`config.mk`:
```
export PLATFORM = ihp-sg13g2
export DESIGN_NAME = pe_pool_enc
export DESIGN_NICKNAME = d
export VERILOG_FILES = /design/src/rtl/pe_pool_enc_pkg.sv /design/src/rtl/pe_pool_enc_pool_argsel.sv /design/src/rtl/pe_pool_enc.sv
export SDC_FILE = /design/constraint.sdc
export NUM_CORES = 1
export LEC_CHECK = 0
export BUFFER_PORTS_ARGS = -buffer_cell sg13g2_buf_2
export CAP_MARGIN = 25
export CORE_UTILIZATION = 33
export DETAILED_ROUTE_END_ITERATION = 8
export HOLD_SLACK_MARGIN = 0.08
export PLACE_DENSITY = 0.52
export SYNTH_ARGS = -nofsm -noshare
export SYNTH_HDL_FRONTEND = slang
export SYNTH_HIERARCHICAL = 1
export SYNTH_SLANG_ARGS = --single-unit
```
`constraint.sdc`:
```
create_clock -name clk -period 4.7 [get_ports clk]
set_input_delay 0.47 -clock clk [delete_from_list [all_inputs] [get_ports clk]]
set_output_delay 0.47 -clock clk [all_outputs]
set_load 0.01 [all_outputs]
```
`src/rtl/pe_pool_enc_pkg.sv`:
```
// pe_pool_enc_pkg
// Shared definitions for the pooling encoder. The unpooling demux and the
// combinational PE import the same helpers, so the pindex encoding and the
// batch-norm reference stay bit-identical across the datapath.
//   pindex_width() : index width for an n-entry window, never below 1
//   n_pool()       : samples per pooling window
//   bn_ref()       : batch-norm threshold for a popcount sum
//   state_t/dbg_t  : FSM state encoding and the debug view of the FSM
package pe_pool_enc_pkg;

    function automatic int pindex_width(input int n);
        return (n < 2) ? 1 : $clog2(n);
    endfunction

    function automatic int n_pool(input int pool_h, input int pool_w);
        return pool_h * pool_w;
    endfunction

    // Both halves are divided separately so each truncates toward zero;
    // dividing the sum instead would round odd negative norm_ref differently.
    function automatic logic signed [31:0] bn_ref(input int fh, input int fw, input int d,
                                                  input logic signed [31:0] norm_ref);
        logic signed [31:0] base;
        base = fh * fw * d;
        return (base / 2) + (norm_ref / 2);
    endfunction

    typedef enum logic {
        ST_IDLE = 1'b0,
        ST_ACC  = 1'b1
    } state_t;

    localparam int DBG_CNT_W = 8;

    typedef struct packed {
        state_t               state;
        logic [DBG_CNT_W-1:0] cnt;
    } dbg_t;

endpackage

```
`src/rtl/pe_pool_enc_pool_argsel.sv`:
```
// pool_argsel
// Combinational selection step of the pooling encoder.
//   cand     : incoming conv sum
//   best     : best conv sum held so far in the window
//   s        : BN scale sign (0: track maximum, 1: track minimum)
//   pool_val : value that will be emitted for the window
//   ref_val  : signed batch-norm reference, one bit wider than the sums
//   replace  : cand strictly beats best (ties keep the earlier sample)
//   bin      : binarized bit of pool_val against ref_val
module pool_argsel
    import pe_pool_enc_pkg::*;
#(
    parameter int W = 13
) (
    input  logic [W-1:0]        cand,
    input  logic [W-1:0]        best,
    input  logic                s,
    input  logic [W-1:0]        pool_val,
    input  logic signed [W:0]   ref_val,
    output logic                replace,
    output logic                bin
);

    logic signed [W:0] pool_ext;

    always_comb begin
        // Sums are unsigned popcounts; the leading zero keeps them positive
        // in the signed compare against a possibly negative reference.
        pool_ext = $signed({1'b0, pool_val});
        if (s) begin
            replace = (cand < best);
            bin     = (pool_ext <= ref_val);
        end else begin
            replace = (cand > best);
            bin     = (pool_ext >= ref_val);
        end
    end

endmodule

```
`src/rtl/pe_pool_enc.sv`:
```
// pe_pool_enc
// Streaming pooling encoder: collects POOL_H*POOL_W popcount sums per window
// in raster order, keeps the extremum selected by s, and emits its value,
// raster index and binarized bit.
//   clk, rst_n          : clock, asynchronous active-low reset
//   clear               : synchronous abort of the partial window
//   in_valid/in_ready   : sample handshake (conv_in, norm_ref, s)
//   out_valid/out_ready : result handshake (pool_val, pindex, bin_out)
//   dbg                 : FSM state and sample counter
//
// Handshake: a transfer happens on a rising edge where valid and ready are
// both 1. out_valid and its payload stay stable until taken. in_ready is
// high unless a result is pending and not being taken this cycle, so a new
// result can replace the one leaving in the same cycle.
module pe_pool_enc
    import pe_pool_enc_pkg::*;
#(
    parameter int D             = 512,
    parameter int FH            = 3,
    parameter int FW            = 3,
    parameter int POOL_H        = 2,
    parameter int POOL_W        = 2,
    parameter int NORMREF_WIDTH = 13,
    localparam int N_POOL       = n_pool(POOL_H, POOL_W),
    localparam int PINDEX_WIDTH = pindex_width(N_POOL)
) (
    input  logic                     clk,
    input  logic                     rst_n,
    input  logic                     clear,
    input  logic                     in_valid,
    output logic                     in_ready,
    input  logic [NORMREF_WIDTH-1:0] conv_in,
    input  logic [NORMREF_WIDTH-1:0] norm_ref,
    input  logic                     s,
    output logic                     out_valid,
    input  logic                     out_ready,
    output logic [NORMREF_WIDTH-1:0] pool_val,
    output logic [PINDEX_WIDTH-1:0]  pindex,
    output logic                     bin_out,
    output dbg_t                     dbg
);

    localparam int W  = NORMREF_WIDTH;
    localparam int PW = PINDEX_WIDTH;

    state_t          state;
    logic [PW-1:0]   cnt;
    logic [W-1:0]    best_val;
    logic [PW-1:0]   best_idx;
    logic            s_lat;
    logic [W-1:0]    nref_lat;

    logic            idle;
    logic            accept;
    logic            last;
    logic            cur_s;
    logic [W-1:0]    cur_nref;
    logic [W-1:0]    sel_val;
    logic [PW-1:0]   sel_idx;
    logic            replace;
    logic            bin_sel;
    logic signed [W:0] ref_val;

    assign in_ready = !out_valid || out_ready;

    // In IDLE the window's s and norm_ref are still on the inputs; they are
    // used directly so a single-sample window binarizes correctly.
    always_comb begin
        idle     = (state == ST_IDLE);
        accept   = in_valid && in_ready;
        cur_s    = idle ? s : s_lat;
        cur_nref = idle ? norm_ref : nref_lat;
        last     = idle ? (N_POOL == 1) : (cnt == PW'(N_POOL - 1));
        if (idle || replace) begin
            sel_val = conv_in;
            sel_idx = cnt;
        end else begin
            sel_val = best_val;
            sel_idx = best_idx;
        end
    end

    assign ref_val = (W + 1)'(bn_ref(FH, FW, D, 32'(signed'(cur_nref))));

    pool_argsel #(.W(W)) u_argsel (
        .cand     (conv_in),
        .best     (best_val),
        .s        (cur_s),
        .pool_val (sel_val),
        .ref_val  (ref_val),
        .replace  (replace),
        .bin      (bin_sel)
    );

    always_ff @(posedge clk or negedge rst_n) begin
        if (!rst_n) begin
            state     <= ST_IDLE;
            cnt       <= '0;
            best_val  <= '0;
            best_idx  <= '0;
            s_lat     <= 1'b0;
            nref_lat  <= '0;
            out_valid <= 1'b0;
            pool_val  <= '0;
            pindex    <= '0;
            bin_out   <= 1'b0;
        end else begin
            // clear wins over a concurrent accept: that sample is dropped.
            if (clear) begin
                state <= ST_IDLE;
                cnt   <= '0;
            end else if (accept) begin
                best_val <= sel_val;
                best_idx <= sel_idx;
                if (idle) begin
                    s_lat    <= s;
                    nref_lat <= norm_ref;
                end
                if (last) begin
                    state <= ST_IDLE;
                    cnt   <= '0;
                end else begin
                    state <= ST_ACC;
                    cnt   <= cnt + PW'(1);
                end
            end

            if (!clear && accept && last) begin
                out_valid <= 1'b1;
                pool_val  <= sel_val;
                pindex    <= sel_idx;
                bin_out   <= bin_sel;
            end else if (out_ready) begin
                out_valid <= 1'b0;
            end
        end
    end

    always_comb begin
        dbg.state = state;
        dbg.cnt   = DBG_CNT_W'(cnt);
    end

endmodule

```
`ihp-sg13g2_excerpts/config.mk`:
```
# Excerpt of ihp-sg13g2/config.mk
# A value set with ?= is a default, which the design's own settings replace.
export DONT_USE_CELLS += \
sg13g2_lgcp_1 \
sg13g2_sighold \
sg13g2_slgcp_1 \
sg13g2_dfrbp_2
export CORE_MARGIN ?= 17.5
export PLACE_DENSITY ?= 0.65
export MIN_ROUTING_LAYER    ?= Metal2
export MAX_ROUTING_LAYER    ?= Metal5
```
`ihp-sg13g2_excerpts/tech.lef`:
```
# Excerpt of ihp-sg13g2/lef/sg13g2_tech.lef
LAYER Metal2
  TYPE ROUTING ;
  DIRECTION VERTICAL ;
  PITCH 0.48 ;
  WIDTH 0.20 ;
END Metal2
LAYER Metal3
  TYPE ROUTING ;
  DIRECTION HORIZONTAL ;
  PITCH 0.42 ;
  WIDTH 0.20 ;
END Metal3
LAYER Metal4
  TYPE ROUTING ;
  DIRECTION VERTICAL ;
  PITCH 0.48 ;
  WIDTH 0.20 ;
END Metal4
LAYER Metal5
  TYPE ROUTING ;
  DIRECTION HORIZONTAL ;
  PITCH 0.42 ;
  WIDTH 0.20 ;
END Metal5
# Excerpt of ihp-sg13g2/lef/sg13g2_stdcell.lef
SITE CoreSite
  CLASS CORE ;
  SIZE 0.48 BY 3.78 ;
END CoreSite
```
`ihp-sg13g2_excerpts/setRC.tcl`:
```
# Excerpt of ihp-sg13g2/setRC.tcl
# Resistance in kohm and capacitance in pF, per um of wire. Final timing uses extracted values instead.
set_layer_rc -layer Metal2 -resistance 2.53519E-03 -capacitance 1.69121E-04
set_layer_rc -layer Metal3 -resistance 1.54329E-03 -capacitance 1.82832E-04
set_layer_rc -layer Metal4 -resistance 6.31424E-04 -capacitance 1.66454E-04
set_layer_rc -layer Metal5 -resistance 6.84051E-04 -capacitance 8.57431E-05
set_wire_rc -signal -resistance 2.07259E-03 -capacitance 1.73072E-04
set_wire_rc -clock -resistance 2.48603E-03 -capacitance 1.44812E-04
```
`ihp-sg13g2_excerpts/cells.lib`:
```
/* An excerpt, not the whole library; the values are those that the flow read. Cells: for some kinds
   of gate, the type with the most instances after synthesis of run 1. Some cells of the worst setup
   path after layout of run 1 are included. Some of that path's arcs have their delay table, with
   only the index points near the path's slews and loads. Further tables are examples, with their
   first few index points only. Other cells, attributes and tables are omitted. */
/* ihp-sg13g2/lib/sg13g2_stdcell_typ_1p20V_25C.lib */
library (sg13g2_stdcell_typ_1p20V_25C) {
  delay_model : table_lookup;
  capacitive_load_unit (1,pf);
  leakage_power_unit : "1pW";
  time_unit : "1ns";
  voltage_unit : "1V";
  input_threshold_pct_fall : 50;
  input_threshold_pct_rise : 50;
  nom_temperature : 25;
  nom_voltage : 1.2;
  output_threshold_pct_fall : 50;
  output_threshold_pct_rise : 50;
  slew_lower_threshold_pct_fall : 20;
  slew_lower_threshold_pct_rise : 20;
  slew_upper_threshold_pct_fall : 80;
  slew_upper_threshold_pct_rise : 80;
  operating_conditions (sg13g2_stdcell_typ_1p20V_25C) {
    process : 1;
    temperature : 25;
    voltage : 1.2;
  }
  lu_table_template (TIMING_DELAY_7x7ds1) {
    variable_1 : input_net_transition;
    variable_2 : total_output_net_capacitance;
  }
  power_lut_template (passive_POWER_7x1ds1) {
    variable_1 : input_transition_time;
  }
  cell (sg13g2_buf_2) {
    area : 9.072;
    pin (X) {
      direction : "output";
      function : "A";
      timing () {
        related_pin : "A";
        timing_sense : positive_unate;
        timing_type : combinational;
        cell_fall (TIMING_DELAY_7x7ds1) {
          index_1 ("0.0186, 0.0966, 0.174");
          index_2 ("0.001, 0.0468, 0.078");
          values ( \
            "0.0610477, 0.122568, 0.157706", \
            "0.0973287, 0.160149, 0.195372", \
            "0.121182, 0.185907, 0.221283" \
          );
        }
      }
    }
    pin (A) {
      direction : "input";
      capacitance : 0.00261926;
    }
  }
  cell (sg13g2_dfrbpq_1) {
    area : 48.9888;
    cell_leakage_power : 510.516;
    pin (Q) {
      direction : "output";
      function : "IQ";
    }
    pin (CLK) {
      direction : "input";
      capacitance : 0.00276968;
      internal_power () {
        rise_power (passive_POWER_7x1ds1) {
          index_1 ("0.0186, 0.0966");
          values ( \
            "0.0110468, 0.0106605" \
          );
        }
      }
    }
    pin (D) {
      direction : "input";
      capacitance : 0.00141962;
    }
    pin (RESET_B) {
      direction : "input";
      capacitance : 0.00508666;
    }
    ff (IQ,IQN) {
      clear : "RESET_B'";
      clocked_on : "CLK";
      next_state : "D";
    }
  }
  cell (sg13g2_mux2_1) {
    area : 18.144;
    cell_leakage_power : 246.339;
    pin (X) {
      direction : "output";
      function : "(!S*A0)+(S*A1)";
    }
    pin (A0) {
      direction : "input";
      capacitance : 0.00278055;
    }
    pin (A1) {
      direction : "input";
      capacitance : 0.00288461;
    }
    pin (S) {
      direction : "input";
      capacitance : 0.00505031;
    }
  }
  cell (sg13g2_nand4_1) {
    area : 10.8864;
    pin (Y) {
      direction : "output";
      function : "!(A*B*C*D)";
      timing () {
        related_pin : "A";
        timing_sense : negative_unate;
        timing_type : combinational;
        cell_fall (TIMING_DELAY_7x7ds1) {
          index_1 ("0.0966, 0.174");
          index_2 ("0.001, 0.0234");
          values ( \
            "0.0832838, 0.269501", \
            "0.101703, 0.302745" \
          );
        }
      }
    }
    pin (A) {
      direction : "input";
      capacitance : 0.00287103;
    }
    pin (B) {
      direction : "input";
      capacitance : 0.00301034;
    }
    pin (C) {
      direction : "input";
      capacitance : 0.00302907;
    }
    pin (D) {
      direction : "input";
      capacitance : 0.00299934;
    }
  }
  cell (sg13g2_nor3_2) {
    area : 16.3296;
    pin (Y) {
      direction : "output";
      function : "!(A+B+C)";
      timing () {
        related_pin : "A";
        timing_sense : negative_unate;
        timing_type : combinational;
        cell_rise (TIMING_DELAY_7x7ds1) {
          index_1 ("0.0186, 0.0966");
          index_2 ("0.001, 0.0468");
          values ( \
            "0.0698204, 0.274513", \
            "0.0948904, 0.301871" \
          );
        }
      }
    }
    pin (A) {
      direction : "input";
      capacitance : 0.00575969;
    }
    pin (B) {
      direction : "input";
      capacitance : 0.0057518;
    }
    pin (C) {
      direction : "input";
      capacitance : 0.00557185;
    }
  }
  cell (sg13g2_or4_1) {
    area : 14.5152;
    pin (X) {
      direction : "output";
      function : "(A+B+C+D)";
      timing () {
        related_pin : "B";
        timing_sense : positive_unate;
        timing_type : combinational;
        cell_fall (TIMING_DELAY_7x7ds1) {
          index_1 ("0.0186, 0.0966");
          index_2 ("0.001, 0.0234, 0.039");
          values ( \
            "0.181325, 0.268258, 0.309495", \
            "0.207851, 0.294941, 0.336359" \
          );
        }
      }
    }
    pin (A) {
      direction : "input";
      capacitance : 0.00258785;
    }
    pin (B) {
      direction : "input";
      capacitance : 0.00249715;
    }
    pin (C) {
      direction : "input";
      capacitance : 0.00246439;
    }
    pin (D) {
      direction : "input";
      capacitance : 0.00238229;
    }
  }
  cell (sg13g2_xnor2_1) {
    area : 14.5152;
    cell_leakage_power : 194.767;
    pin (Y) {
      direction : "output";
      function : "!(A^B)";
    }
    pin (A) {
      direction : "input";
      capacitance : 0.00562179;
    }
    pin (B) {
      direction : "input";
      capacitance : 0.00508831;
    }
  }
}
```
# The excerpt's cells in the synthesized netlist of run 1

Cells by type:

| cell type        | count | area (sq um) |
|---|---|---|
| mux2_1           | 60    | 1088.6 |
| dfrbpq_1         | 49    | 2400.5 |
| xnor2_1          | 23    | 333.8 |
| nand4_1          | 7     | 76.2 |
| nor3_2           | 3     | 49.0 |
| buf_2            | 3     | 27.2 |
| or4_1            | 1     | 14.5 |
| other types (28) | 194   | 1846.9 |
| all cells        | 340   | 5836.8 |

# Cell delays on the worst setup path of the routed design of run 1

Extracted parasitics: loads include the wires, and delays are computed at the effective capacitance, not at the whole load.

Kind: input to register
Input arrival: 0.4700 ns

Arc by arc:

| cell type | arc      | edge in and out | wire delay to the input (ns) | input slew (ns) | fanout | output load (pF) | cell delay (ns) | arrival at the output (ns) |
|---|---|---|---|---|---|---|---|---|
| buf_2     | A -> X   | fall -> fall    | 0.0000                       | 0.0001          | 4      | 0.0182           | 0.0752          | 0.5453 |
| nor2b_2   | B_N -> Y | fall -> fall    | 0.0002                       | 0.0391          | 2      | 0.0112           | 0.0930          | 0.6385 |
| nor2b_1   | A -> Y   | fall -> rise    | 0.0001                       | 0.0418          | 1      | 0.0035           | 0.0576          | 0.6962 |
| a21o_1    | A2 -> X  | rise -> rise    | 0.0000                       | 0.0511          | 2      | 0.0078           | 0.1199          | 0.8162 |
| a221oi_1  | C1 -> Y  | rise -> fall    | 0.0001                       | 0.0453          | 1      | 0.0040           | 0.0416          | 0.8578 |
| or4_1     | B -> X   | fall -> fall    | 0.0000                       | 0.0802          | 1      | 0.0041           | 0.2143          | 1.0722 |
| a221oi_1  | B1 -> Y  | fall -> rise    | 0.0000                       | 0.0447          | 1      | 0.0078           | 0.1656          | 1.2378 |
| mux2_1    | S -> X   | rise -> fall    | 0.0001                       | 0.1616          | 1      | 0.0044           | 0.1998          | 1.4377 |
| nand2b_1  | A_N -> Y | fall -> fall    | 0.0000                       | 0.0403          | 6      | 0.0332           | 0.2079          | 1.6456 |
| buf_1     | A -> X   | fall -> fall    | 0.0001                       | 0.2097          | 6      | 0.0415           | 0.2107          | 1.8565 |
| buf_1     | A -> X   | fall -> fall    | 0.0008                       | 0.1345          | 6      | 0.0415           | 0.1927          | 2.0500 |
| mux2_1    | S -> X   | fall -> fall    | 0.0006                       | 0.1339          | 4      | 0.0206           | 0.2076          | 2.2583 |
| xor2_1    | B -> X   | fall -> fall    | 0.0002                       | 0.0886          | 1      | 0.0063           | 0.1237          | 2.3822 |
| nor3_2    | A -> Y   | fall -> rise    | 0.0000                       | 0.0792          | 2      | 0.0096           | 0.1280          | 2.5102 |
| nand4_1   | A -> Y   | rise -> fall    | 0.0001                       | 0.0991          | 2      | 0.0067           | 0.1312          | 2.6415 |
| a21o_1    | B1 -> X  | fall -> fall    | 0.0000                       | 0.1220          | 1      | 0.0040           | 0.1390          | 2.7805 |
| o21ai_1   | A2 -> Y  | fall -> rise    | 0.0000                       | 0.0314          | 1      | 0.0049           | 0.0909          | 2.8715 |
| a21oi_1   | B1 -> Y  | rise -> fall    | 0.0000                       | 0.0871          | 1      | 0.0069           | 0.0606          | 2.9321 |
| mux2_1    | S -> X   | fall -> fall    | 0.0000                       | 0.0694          | 1      | 0.0035           | 0.1354          | 3.0675 |
| mux2_2    | A1 -> X  | fall -> fall    | 0.0000                       | 0.0381          | 1      | 0.0020           | 0.1274          | 3.1949 |

Arrival time: 3.1949 ns
Required time: 4.8325 ns
Slack: 1.6376 ns

==> results.sh, run 1 <==
export IMPL_status="completed"
export IMPL_htree_levels=3
export IMPL_io_pins=59
export IMPL_cts_setup_buffers=0
export IMPL_portBuffers=52
export IMPL_power_total_mw=1.13
export IMPL_cts_root_buffer="buf_4"
export IMPL_min_period_ns=3.06
export IMPL_area_delta_synth_final_pct=11.8
export IMPL_synth_area_mm2=0.00584
export IMPL_cts_reportedPaths_clkPinSlew_ns=0.05
export IMPL_r2r_start="best_val[2]"
export IMPL_maxCapViolations=0
export IMPL_fmax_mhz=327
export IMPL_start_util_pct=34.3
export IMPL_antenna_found_initial=0
export IMPL_startpoint="conv_in[2]"
export IMPL_grt_use_total_pct=5.53
export IMPL_p_switching_uw=266
export IMPL_worstHoldStart="pool_val[7]"
export IMPL_ys_types=35
export IMPL_cp_required_ns=4.83
export IMPL_synthCells=340
export IMPL_drv_fanout=0
export IMPL_grt_max_degree=9
export IMPL_critPathCaptureType="flop"
export IMPL_syn_area_per_cell_um2=17.2
export IMPL_drt_iter0_markers=97
export IMPL_rows=34
export IMPL_power_density_mw_per_mm2=173
export IMPL_slew_headroom_pct=88.5
export IMPL_clock_sinks=49
export IMPL_place_area_mm2=0.00636
export IMPL_critPathLaunchType="primary input"
export IMPL_seq_power_share_pct=61.2
export IMPL_path_max_fanout=6
export IMPL_grt_pass1_wl_um=17700
export IMPL_hold_class="reg2reg"
export IMPL_p_leak_nw=682
export IMPL_vdd_drop_max_uv=1550
export IMPL_vias=2547
export IMPL_cp_slowest_cell="or4_1"
export IMPL_finClkSkew_ns=0.00783
export IMPL_numCtsBuffers=9
export IMPL_core_area_mm2=0.0170
export IMPL_drc=0
export IMPL_synth_main_ff_cell="dfrbpq_1"
export IMPL_fin_ws_ns=1.64
export IMPL_worst_pin_slew_ns=0.288
export IMPL_sw_frac_of_total_pct=23.5
export IMPL_dieArea_mm2=0.0282
export IMPL_pre_cts_ws_ns=1.41
export IMPL_wl_per_cell_um=26.3
export IMPL_arrival_ns=3.19
export IMPL_cts_resized=0
export IMPL_report_final_hold_viol_count=0
export IMPL_ys_seq_area_share_pct=41.1
export IMPL_ys_warn_count=4
export IMPL_cp_cell_sequence="buf_2, nor2b_2, nor2b_1, a21o_1, a221oi_1, or4_1, a221oi_1, mux2_1, nand2b_1, buf_1, buf_1, mux2_1, xor2_1, nor3_2, nand4_1, a21o_1, o21ai_1, a21oi_1, mux2_1, mux2_2"
export IMPL_die_w_um=168
export IMPL_firstDrtPassIters=4
export IMPL_comb_power_share_pct=23.1
export IMPL_period_share_pct=65.2
export IMPL_hpwl_um=8830
export IMPL_antenna_left=0
export IMPL_crit_top_cell="mux2_1"
export IMPL_globalRouteOverflowTotal=0
export IMPL_drive_gt1_share_pct=18.3
export IMPL_clock_latency_ns=0.24
export IMPL_ys_ff_latch=49
export IMPL_layout_nets=447
export IMPL_gp_congestion=0.478
export IMPL_setup_violations=0
export IMPL_slowest_delay_ns=0.21
export IMPL_first_global_vias=2767
export IMPL_cts_buffer_depth=2
export IMPL_fin_area_mm2=0.00653
export IMPL_internal_power_uw=864
export IMPL_routed_via_density=6.06
export IMPL_fin_setup_tns_ns=0
export IMPL_grt_setup_unrepaired="false"
export IMPL_cts_tree="done"
export IMPL_die_h_um=168
export IMPL_fin_hold_ws_ns=0.322
export IMPL_ctsHoldBuffers=0
export IMPL_p_clk_share_pct=15.8
export IMPL_slew_violations=0
export IMPL_num_antenna_cells=0
export IMPL_critical_path_class="in2reg"
export IMPL_routed_wl_um=11000
export IMPL_taps=0
layout make-up:
| class | count | area (um^2) |
|---|---|---|
| tie | 8 | 58.1 |
| timing repair buffer | 75 | 639 |
| clock inverter | 7 | 38.1 |
| inverter | 22 | 125 |
| sequential | 49 | 2400 |
| fill | 1100 | 10500 |
| multi-input combinational | 250 | 3140 |
| clock buffer | 9 | 131 |
cell usage after synthesis (2+ instances only):
library cell | count | area share [%]
nor2b_2 | 2 | 0.44
or2_1 | 3 | 0.47
nor2_1 | 14 | 1.7
nor2b_1 | 10 | 1.6
buf_8 | 2 | 0.81
nand2b_1 | 15 | 2.3
nand3b_1 | 3 | 0.65
a21o_1 | 4 | 0.87
buf_2 | 3 | 0.47
a22oi_1 | 4 | 0.74
nor3_1 | 5 | 0.78
nor4_1 | 2 | 0.37
a221oi_1 | 6 | 1.5
and3_1 | 4 | 0.87
dfrbpq_1 | 49 | 41
a21oi_1 | 16 | 2.5
o21ai_1 | 18 | 2.8
nor3_2 | 3 | 0.84
nand2_1 | 20 | 2.5
mux2_1 | 60 | 19
xor2_1 | 7 | 1.7
xnor2_1 | 23 | 5.7
nand4_1 | 7 | 1.3
buf_1 | 13 | 1.6
nand3_1 | 11 | 1.7
mux2_2 | 7 | 2.4
inv_1 | 21 | 2.0
layer usage:
| metal | GRT usage, % | wire length, um |
|---|---|---|
| Metal2 | 13.0 | 5560 |
| Metal5 | 0 | 0 |
| Metal3 | 9.33 | 5180 |
| Metal4 | 0.178 | 294 |
stage by stage:
stage | std cells | util (%)
finish | 420 | 38.3
global route | 420 | 38.3
CTS | 420 | 38.3
detailed placement | 404 | 37.3
global placement | 404 | 37.3
floorplan | 347 | -
flip-flops by register name, indices dropped and copies added (netlist names):
signal,cells
best_idx,2
best_val,13
bin_out,1
cnt,2
nref_lat,13
out_valid,1
pindex,2
pool_val,13
s_lat,1
state,1
power groups by stage:
stage	clock network [mW]	logic, mW	registers [mW]
floorplan	0	0.192	0.692
finish	0.178	0.261	0.691
global placement	0	0.260	0.699
detailed placement	0	0.262	0.699
global route	0.202	0.292	0.699
CTS	0.183	0.263	0.692
worst max-delay path, delay by kind of cell:
kind                      cells  cell delay (ns)
and+or+nand+nor               6             0.83
xor gates and xnor gates      1             0.12
buffers and inverters         3             0.48
AOI/OAI and AO/OA             6             0.62
muxes                         4             0.68
placed cells by master (no fill, tap or decap):
master,Yosys,layout
mux2_1,60,60
buf_2,3,52
dfrbpq_1,49,49
inv_1,21,28
xnor2_1,23,23
buf_1,13,23
nand2_1,20,20
o21ai_1,18,18
a21oi_1,16,16
nand2b_1,15,15
nor2_1,14,14
nand3_1,11,11
nor2b_1,10,10
buf_4,0,9
tielo,1,8
nand4_1,7,7
xor2_1,7,7
mux2_2,7,7
a221oi_1,6,6
nor3_1,5,5
a21o_1,4,4
a22oi_1,4,4
and3_1,4,4
nand3b_1,3,3
or2_1,3,3
nor3_2,3,3
nor2b_2,2,2
nor4_1,2,2
and4_1,1,1
and2_1,1,1
inv_4,1,1
nand2_2,1,1
or2_2,1,1
nand2b_2,1,1
or4_1,1,1
kinds of logic after synthesis:
| kind of cell | share of synthesized area, % |
|---|---|
| DFF | 41.1 |
| AOI/OAI and AO/OA | 8.39 |
| xor gates and xnor gates | 7.46 |
| other | 0.124 |
| muxes | 21.0 |
| and+or+nand+nor | 16.8 |
| buffers and inverters | 5.04 |
worst paths after layout:
kind	slack, ns	end	cells past startpoint
worst max-delay path	1.64	bin_out	20
worst min-delay path	0.32	pool_val[7]	1
worst max register to register	1.73	bin_out	19
worst min register to register	0.32	pool_val[7]	1
max in group asynchronous	3.57	best_val[7]	4
min in group asynchronous	0.63	best_val[1]	2
Note: power is estimated with default switching activity, not from simulation.
==> inputs of run 2 (changes only) <==
ABC_AREA = 1   (was default)
PLACE_DENSITY = 0.53   (was 0.52)
clock period = 3.12 ns   (was 4.7 ns; I/O delays follow)
==> run 2 against run 1 <==
Net effect: cell count is 18% higher; global-route usage barely moved; wire length is 3.4% lower; hold slack lost 0.032 ns; sequential cell count unchanged; count of clock-buffer cells in the layout unchanged; die area fell by 2.8%; core utilization fell by 0.39 points; non-clock buffer count rose by 6; sequential power grew 40%; critical path type is now reg2reg; highest routed layer unchanged.
==> results.sh, run 2 <==
export IMPL_drive_gt1_share_pct=19.0
export IMPL_die_w_um=166
export IMPL_firstDrtPassIters=4
export IMPL_yosysTopAreaCell="dfrbpq_1"
export IMPL_critPathCaptureType="flop"
export IMPL_antenna_found_initial=0
export IMPL_maxCapViolations=0
export IMPL_clock_sinks=49
export IMPL_finClkSkew_ns=0.00776
export IMPL_sw_frac_of_total_pct=23.8
export IMPL_drc=0
export IMPL_placed_cells_incl_taps=478
export IMPL_path_delay_family="simple AND/OR/NAND/NOR gates"
export IMPL_drt_iter0_markers=120
export IMPL_cts_buffer_depth=2
export IMPL_grt_use_total_pct=5.53
export IMPL_synth_main_ff_cell="dfrbpq_1"
export IMPL_cts_resized=0
export IMPL_cp_slowest_cell="dfrbpq_1"
export IMPL_critical_path_class="reg2reg"
export IMPL_drv_fanout=0
export IMPL_p_leak_nw=666
export IMPL_seq_power_share_pct=62.3
export IMPL_reg_largest_list="best_val (13), nref_lat (13), pool_val (13)"
export IMPL_rows=34
export IMPL_gp_congestion=0.478
export IMPL_status="completed"
export IMPL_dieArea_mm2=0.0274
export IMPL_core_area_mm2=0.0167
export IMPL_grt_util_metal4_pct=0
export IMPL_crit_top_cell="nand2_1"
export IMPL_critPathBufInv=2
export IMPL_use_metal2_pct=13.2
export IMPL_period_share_pct=85.3
export IMPL_fmax_mhz=376
export IMPL_syn_area_per_cell_um2=13.7
export IMPL_arrival_ns=2.78
export IMPL_routed_via_density=5.44
export IMPL_vdd_drop_max_uv=2630
export IMPL_first_global_vias=2849
export IMPL_cts_tree="done"
export IMPL_use_metal3_pct=9.32
export IMPL_taps=0
export IMPL_area_delta_synth_final_pct=12.6
export IMPL_final_common_cell="inv_1"
export IMPL_die_h_um=166
export IMPL_fin_hold_ws_ns=0.290
export IMPL_grt_setup_unrepaired="false"
export IMPL_ys_warn_count=4
export IMPL_wl_metal3_um=4980
export IMPL_antenna_left=0
export IMPL_cts_root_buffer="buf_4"
export IMPL_path_max_fanout=8
export IMPL_busiest_layer="Metal2"
export IMPL_grt_max_degree=9
export IMPL_power_density_mw_per_mm2=245
export IMPL_synth_common_cells="inv_1 (62), nand2_1 (56), dfrbpq_1 (49), nor2_1 (41), o21ai_1 (34)"
export IMPL_layout_common_cells="inv_1 (69), nand2_1 (56), buf_2 (52), dfrbpq_1 (49), nor2_1 (41)"
export IMPL_synth_top_area_share_pct=42.6
export IMPL_numCtsBuffers=9
export IMPL_wl_per_cell_um=21.6
export IMPL_start_util_pct=33.7
export IMPL_grt_pass1_wl_um=17500
export IMPL_slew_violations=0
export IMPL_synth_most_common_cell="inv_1"
export IMPL_num_antenna_cells=0
export IMPL_report_final_hold_viol_count=0
export IMPL_portBuffers=52
export IMPL_internal_power_mw=1.18
export IMPL_ys_types=29
export IMPL_cts_reportedPaths_clkPinSlew_ns=0.05
export IMPL_ys_seq_area_share_pct=42.6
export IMPL_min_period_ns=2.66
export IMPL_worst_pin_slew_ns=0.318
export IMPL_hpwl_um=8820
export IMPL_slew_headroom_pct=87.3
export IMPL_routed_wl_um=10700
export IMPL_clock_latency_ns=0.24
export IMPL_cts_setup_buffers=0
export IMPL_vias=2688
export IMPL_htree_levels=3
export IMPL_fin_setup_tns_ns=0
export IMPL_ys_ff_latch=49
export IMPL_fillers=1121
export IMPL_p_clk_share_pct=16.7
export IMPL_ctsHoldBuffers=0
export IMPL_hold_class="in2reg"
export IMPL_synthCells=411
export IMPL_setup_violations=0
export IMPL_metal2Wirelength_um=5490
export IMPL_synth_area_mm2=0.00563
export IMPL_synth_area_leaders="dfrbpq_1 (43%), nand2_1 (7.2%), inv_1 (6.0%), mux2_1 (5.8%), o21ai_1 (5.5%)"
export IMPL_fin_area_mm2=0.00634
export IMPL_slowest_delay_ns=0.21
export IMPL_globalRouteOverflowTotal=0
export IMPL_cp_required_ns=3.24
export IMPL_place_area_mm2=0.00617
export IMPL_critPathLaunchType="flop"
export IMPL_comb_power_share_pct=21.1
export IMPL_io_pins=59
export IMPL_fin_cells=494
export IMPL_p_switching_uw=370
export IMPL_wl_metal4_um=189
export IMPL_layout_nets=521
## run 2: cell types whose count changed after synthesis, sizes merged, moves of 4 or more
cell    before  now
nand2       21   78
mux2        67   18
inv         22   65
nor2        14   42
xnor2       23    3
o21ai       18   34
a21oi       16   28
a22oi        4   11
a221oi       6    0
and3         4    0
nor3         8    4
or2          4    0
xor2         7    3
## run 2: power groups by stage
stage	logic (mW)	registers (mW)	clock network, mW
6_report	0.327	0.966	0.259
5_1_grt	0.376	0.973	0.295
4_1_cts	0.331	0.967	0.269
3_5_place_dp	0.329	0.979	0
3_3_place_gp	0.323	0.977	0
2_1_floorplan	0.237	0.973	0
## run 2: path summary, 6_finish.rpt
kind                       slack [ns]            to  cells after the start         start
setup / recovery                 0.46       bin_out                     35   best_val[1]
hold / removal                   0.29     out_valid                      3     out_ready
max in group asynchronous        1.96   best_val[5]                      5         rst_n
min in group asynchronous        0.30   nref_lat[8]                      1         rst_n
hold reg to reg                  0.29  nref_lat[10]                      2  nref_lat[10]
setup reg to reg                 0.46       bin_out                     35   best_val[1]
## run 2: routing by layer
metal | part of all wire [%] | vias to the layer above
Metal5 | 0 | -
Metal4 | 1.8 | 0
Metal3 | 47 | 30
Metal2 | 52 | 1167
Metal1 | - | 1491
## run 2: stage by stage
| stage | power [mW] | setup slack [ns] | utilization, % |
|---|---|---|---|
| after floorplan | 1.21 | 0.756 | - |
| after global placement | 1.30 | 0.352 | 36.9 |
| after CTS | 1.57 | 0.474 | 37.9 |
| final | 1.55 | 0.459 | 37.9 |
| after detailed placement | 1.31 | 0.288 | 36.9 |
| after global routing | 1.64 | 0.143 | 37.9 |
## run 2: logic make-up (layout without fill, tap and decap cells)
logic type,Yosys count,after routing,share of synthesized area (%)
and+or+nand+nor,172,172,26.2
buffers and inverters,86,162,10.0
AOI/OAI and AO/OA,79,79,13.6
DFF,49,49,42.6
muxes,18,18,5.80
xor gates and xnor gates,6,6,1.55
other,1,8,0.129
## run 2: cell type report
cell class	instances	area, um^2	area share [%]
clock inverter	7	38.1	0.601
tie	8	58.1	0.915
timing repair buffer	81	682	10.8
inverter	65	374	5.89
clock buffer	9	131	2.06
sequential	49	2400	37.8
multi-input combinational	275	2660	41.9
## run 2: worst min-delay path, stage by stage
cell and delay (ns):
buf_2 0.05, nand2b_1 0.08, nand2_1 0.05
==> inputs of run 3 (changes only) <==
==> constraint.sdc (replaced) <==
create_clock -name clk -period 3.12 [get_ports clk]
set_input_delay 0.624 -clock clk [delete_from_list [all_inputs] [get_ports clk]]
set_output_delay 0.624 -clock clk [all_outputs]
set_load 0.01 [all_outputs]
==> run 3 against run 2 <==
Net effect: clock skew fell by 0.0017 ns; largest cell class unchanged; cell count rose by 1.4%; clock power barely moved; sequential cell count did not move; sequential power barely moved; critical path type is now in2reg; cell area rose by 0.89%; critical endpoint unchanged.
==> results.sh, run 3 (synthesis gave the netlist of run 2 again) <==
export IMPL_htree_levels=3
export IMPL_firstDrtPassIters=4
export IMPL_critPathCaptureType="flop"
export IMPL_die_h_um=166
export IMPL_fin_ws_ns=0.339
export IMPL_path_max_fanout=8
export IMPL_drive_gt1_share_pct=19.4
export IMPL_critical_path_class="in2reg"
export IMPL_drc=0
export IMPL_fin_setup_tns_ns=0
export IMPL_fillers=1134
export IMPL_wl_per_cell_um=21.2
export IMPL_routed_via_density=5.30
export IMPL_portBuffers=52
export IMPL_min_period_ns=2.78
export IMPL_start_util_pct=33.7
export IMPL_final_common_cell="inv_1"
export IMPL_power_density_mw_per_mm2=244
export IMPL_drv_fanout=0
export IMPL_cts_root_buffer="buf_4"
export IMPL_antenna_found_initial=0
export IMPL_clock_latency_ns=0.23
export IMPL_gp_congestion=0.473
export IMPL_rows=34
export IMPL_hpwl_um=8810
export IMPL_worst_pin_slew_ns=0.378
export IMPL_setup_violations=0
export IMPL_layout_nets=528
export IMPL_vdd_drop_max_uv=3320
export IMPL_period_share_pct=89.1
export IMPL_cts_tree="done"
export IMPL_cts_buffer_depth=2
export IMPL_critPathLaunchType="primary input"
export IMPL_arrival_ns=2.90
export IMPL_die_w_um=166
export IMPL_taps=0
export IMPL_first_global_vias=2888
export IMPL_slew_violations=0
export IMPL_clock_sinks=49
export IMPL_io_pins=59
export IMPL_grt_setup_unrepaired="false"
export IMPL_crit_top_cell="nand2_1"
export IMPL_ctsHoldBuffers=0
export IMPL_grt_use_total_pct=5.47
export IMPL_grt_pass1_wl_um=17500
export IMPL_reg_largest_list="best_val (13), nref_lat (13), pool_val (13)"
export IMPL_numCtsBuffers=9
export IMPL_r2r_slack_ns=0.45
export IMPL_layout_common_cells="inv_1 (69), nand2_1 (56), buf_2 (55), dfrbpq_1 (49), nor2_1 (41)"
export IMPL_slew_headroom_pct=84.9
export IMPL_vias=2657
export IMPL_antenna_left=0
export IMPL_maxCapViolations=0
export IMPL_num_antenna_cells=0
export IMPL_pre_cts_ws_ns=0.102
export IMPL_grt_max_degree=9
export IMPL_hold_class="reg2reg"
export IMPL_cts_reportedPaths_clkPinSlew_ns=0.05
export IMPL_globalRouteOverflowTotal=0
export IMPL_cts_setup_buffers=0
export IMPL_dieArea_mm2=0.0274
export IMPL_core_area_mm2=0.0167
export IMPL_finClkSkew_ns=0.00611
export IMPL_cts_resized=0
export IMPL_cp_required_ns=3.24
export IMPL_report_final_hold_viol_count=0
export IMPL_status="completed"
export IMPL_routed_wl_um=10600
export IMPL_p_leak_nw=662
export IMPL_fmax_mhz=360
export IMPL_slowest_delay_ns=0.17
export IMPL_cp_slowest_cell="buf_1"
export IMPL_drt_iter0_markers=141
export IMPL_area_delta_synth_final_pct=13.6
## run 3: path summary, 6_finish.rpt
check	startpoint	cells past startpoint	endpoint
worst max register to register	state	19	bin_out
min in group asynchronous	rst_n	1	cnt[1]
worst min-delay path	nref_lat[1]	2	nref_lat[1]
worst max-delay path	conv_in[0]	33	bin_out
max in group asynchronous	rst_n	4	best_val[1]
worst min register to register	nref_lat[1]	2	nref_lat[1]
## run 3: layer usage
metal   GRT usage, %  wire [um]  vias up
Metal5             0          0        -
Metal4             0         30        0
Metal3          9.19       5050       11
Metal2          13.1       5560     1138
Metal1             -          -     1508
## run 3: critical path: cells and delay by family
kind	cells	cell delay (ns)
buffers and inverters	4	0.40
multiplexers	1	0.09
AND/OR/NAND/NOR	27	1.67
AO/OA/AOI/OAI	1	0.13
## run 3: final cells by class
class | count | area, um^2 | area share [%]
multi-input combinational | 275 | 2660 | 41.6
sequential | 49 | 2400 | 37.5
timing repair buffer | 88 | 738 | 11.5
inverter | 65 | 374 | 5.84
clock buffer | 9 | 131 | 2.04
tie | 8 | 58.1 | 0.907
clock inverter | 7 | 38.1 | 0.595
## run 3: metrics by stage
stage                     instance area (um^2)  hold slack (ns)  utilization (%)  power [mW]  cells
after floorplan                           5680            0.266                -        1.21    418
after global placement                    6230            0.278             37.3        1.31    485
after detailed placement                  6230            0.281             37.3        1.31    485
after CTS                                 6400            0.296             38.3        1.57    501
after global routing                      6400            0.313             38.3        1.65    501
final                                     6400            0.293             38.3        1.56    501
## run 3: power breakdown
part	internal (mW)	total, mW	switching [mW]
registers	0.937	0.967	0.0302
clock network	0.113	0.262	0.148
logic	0.136	0.331	0.195
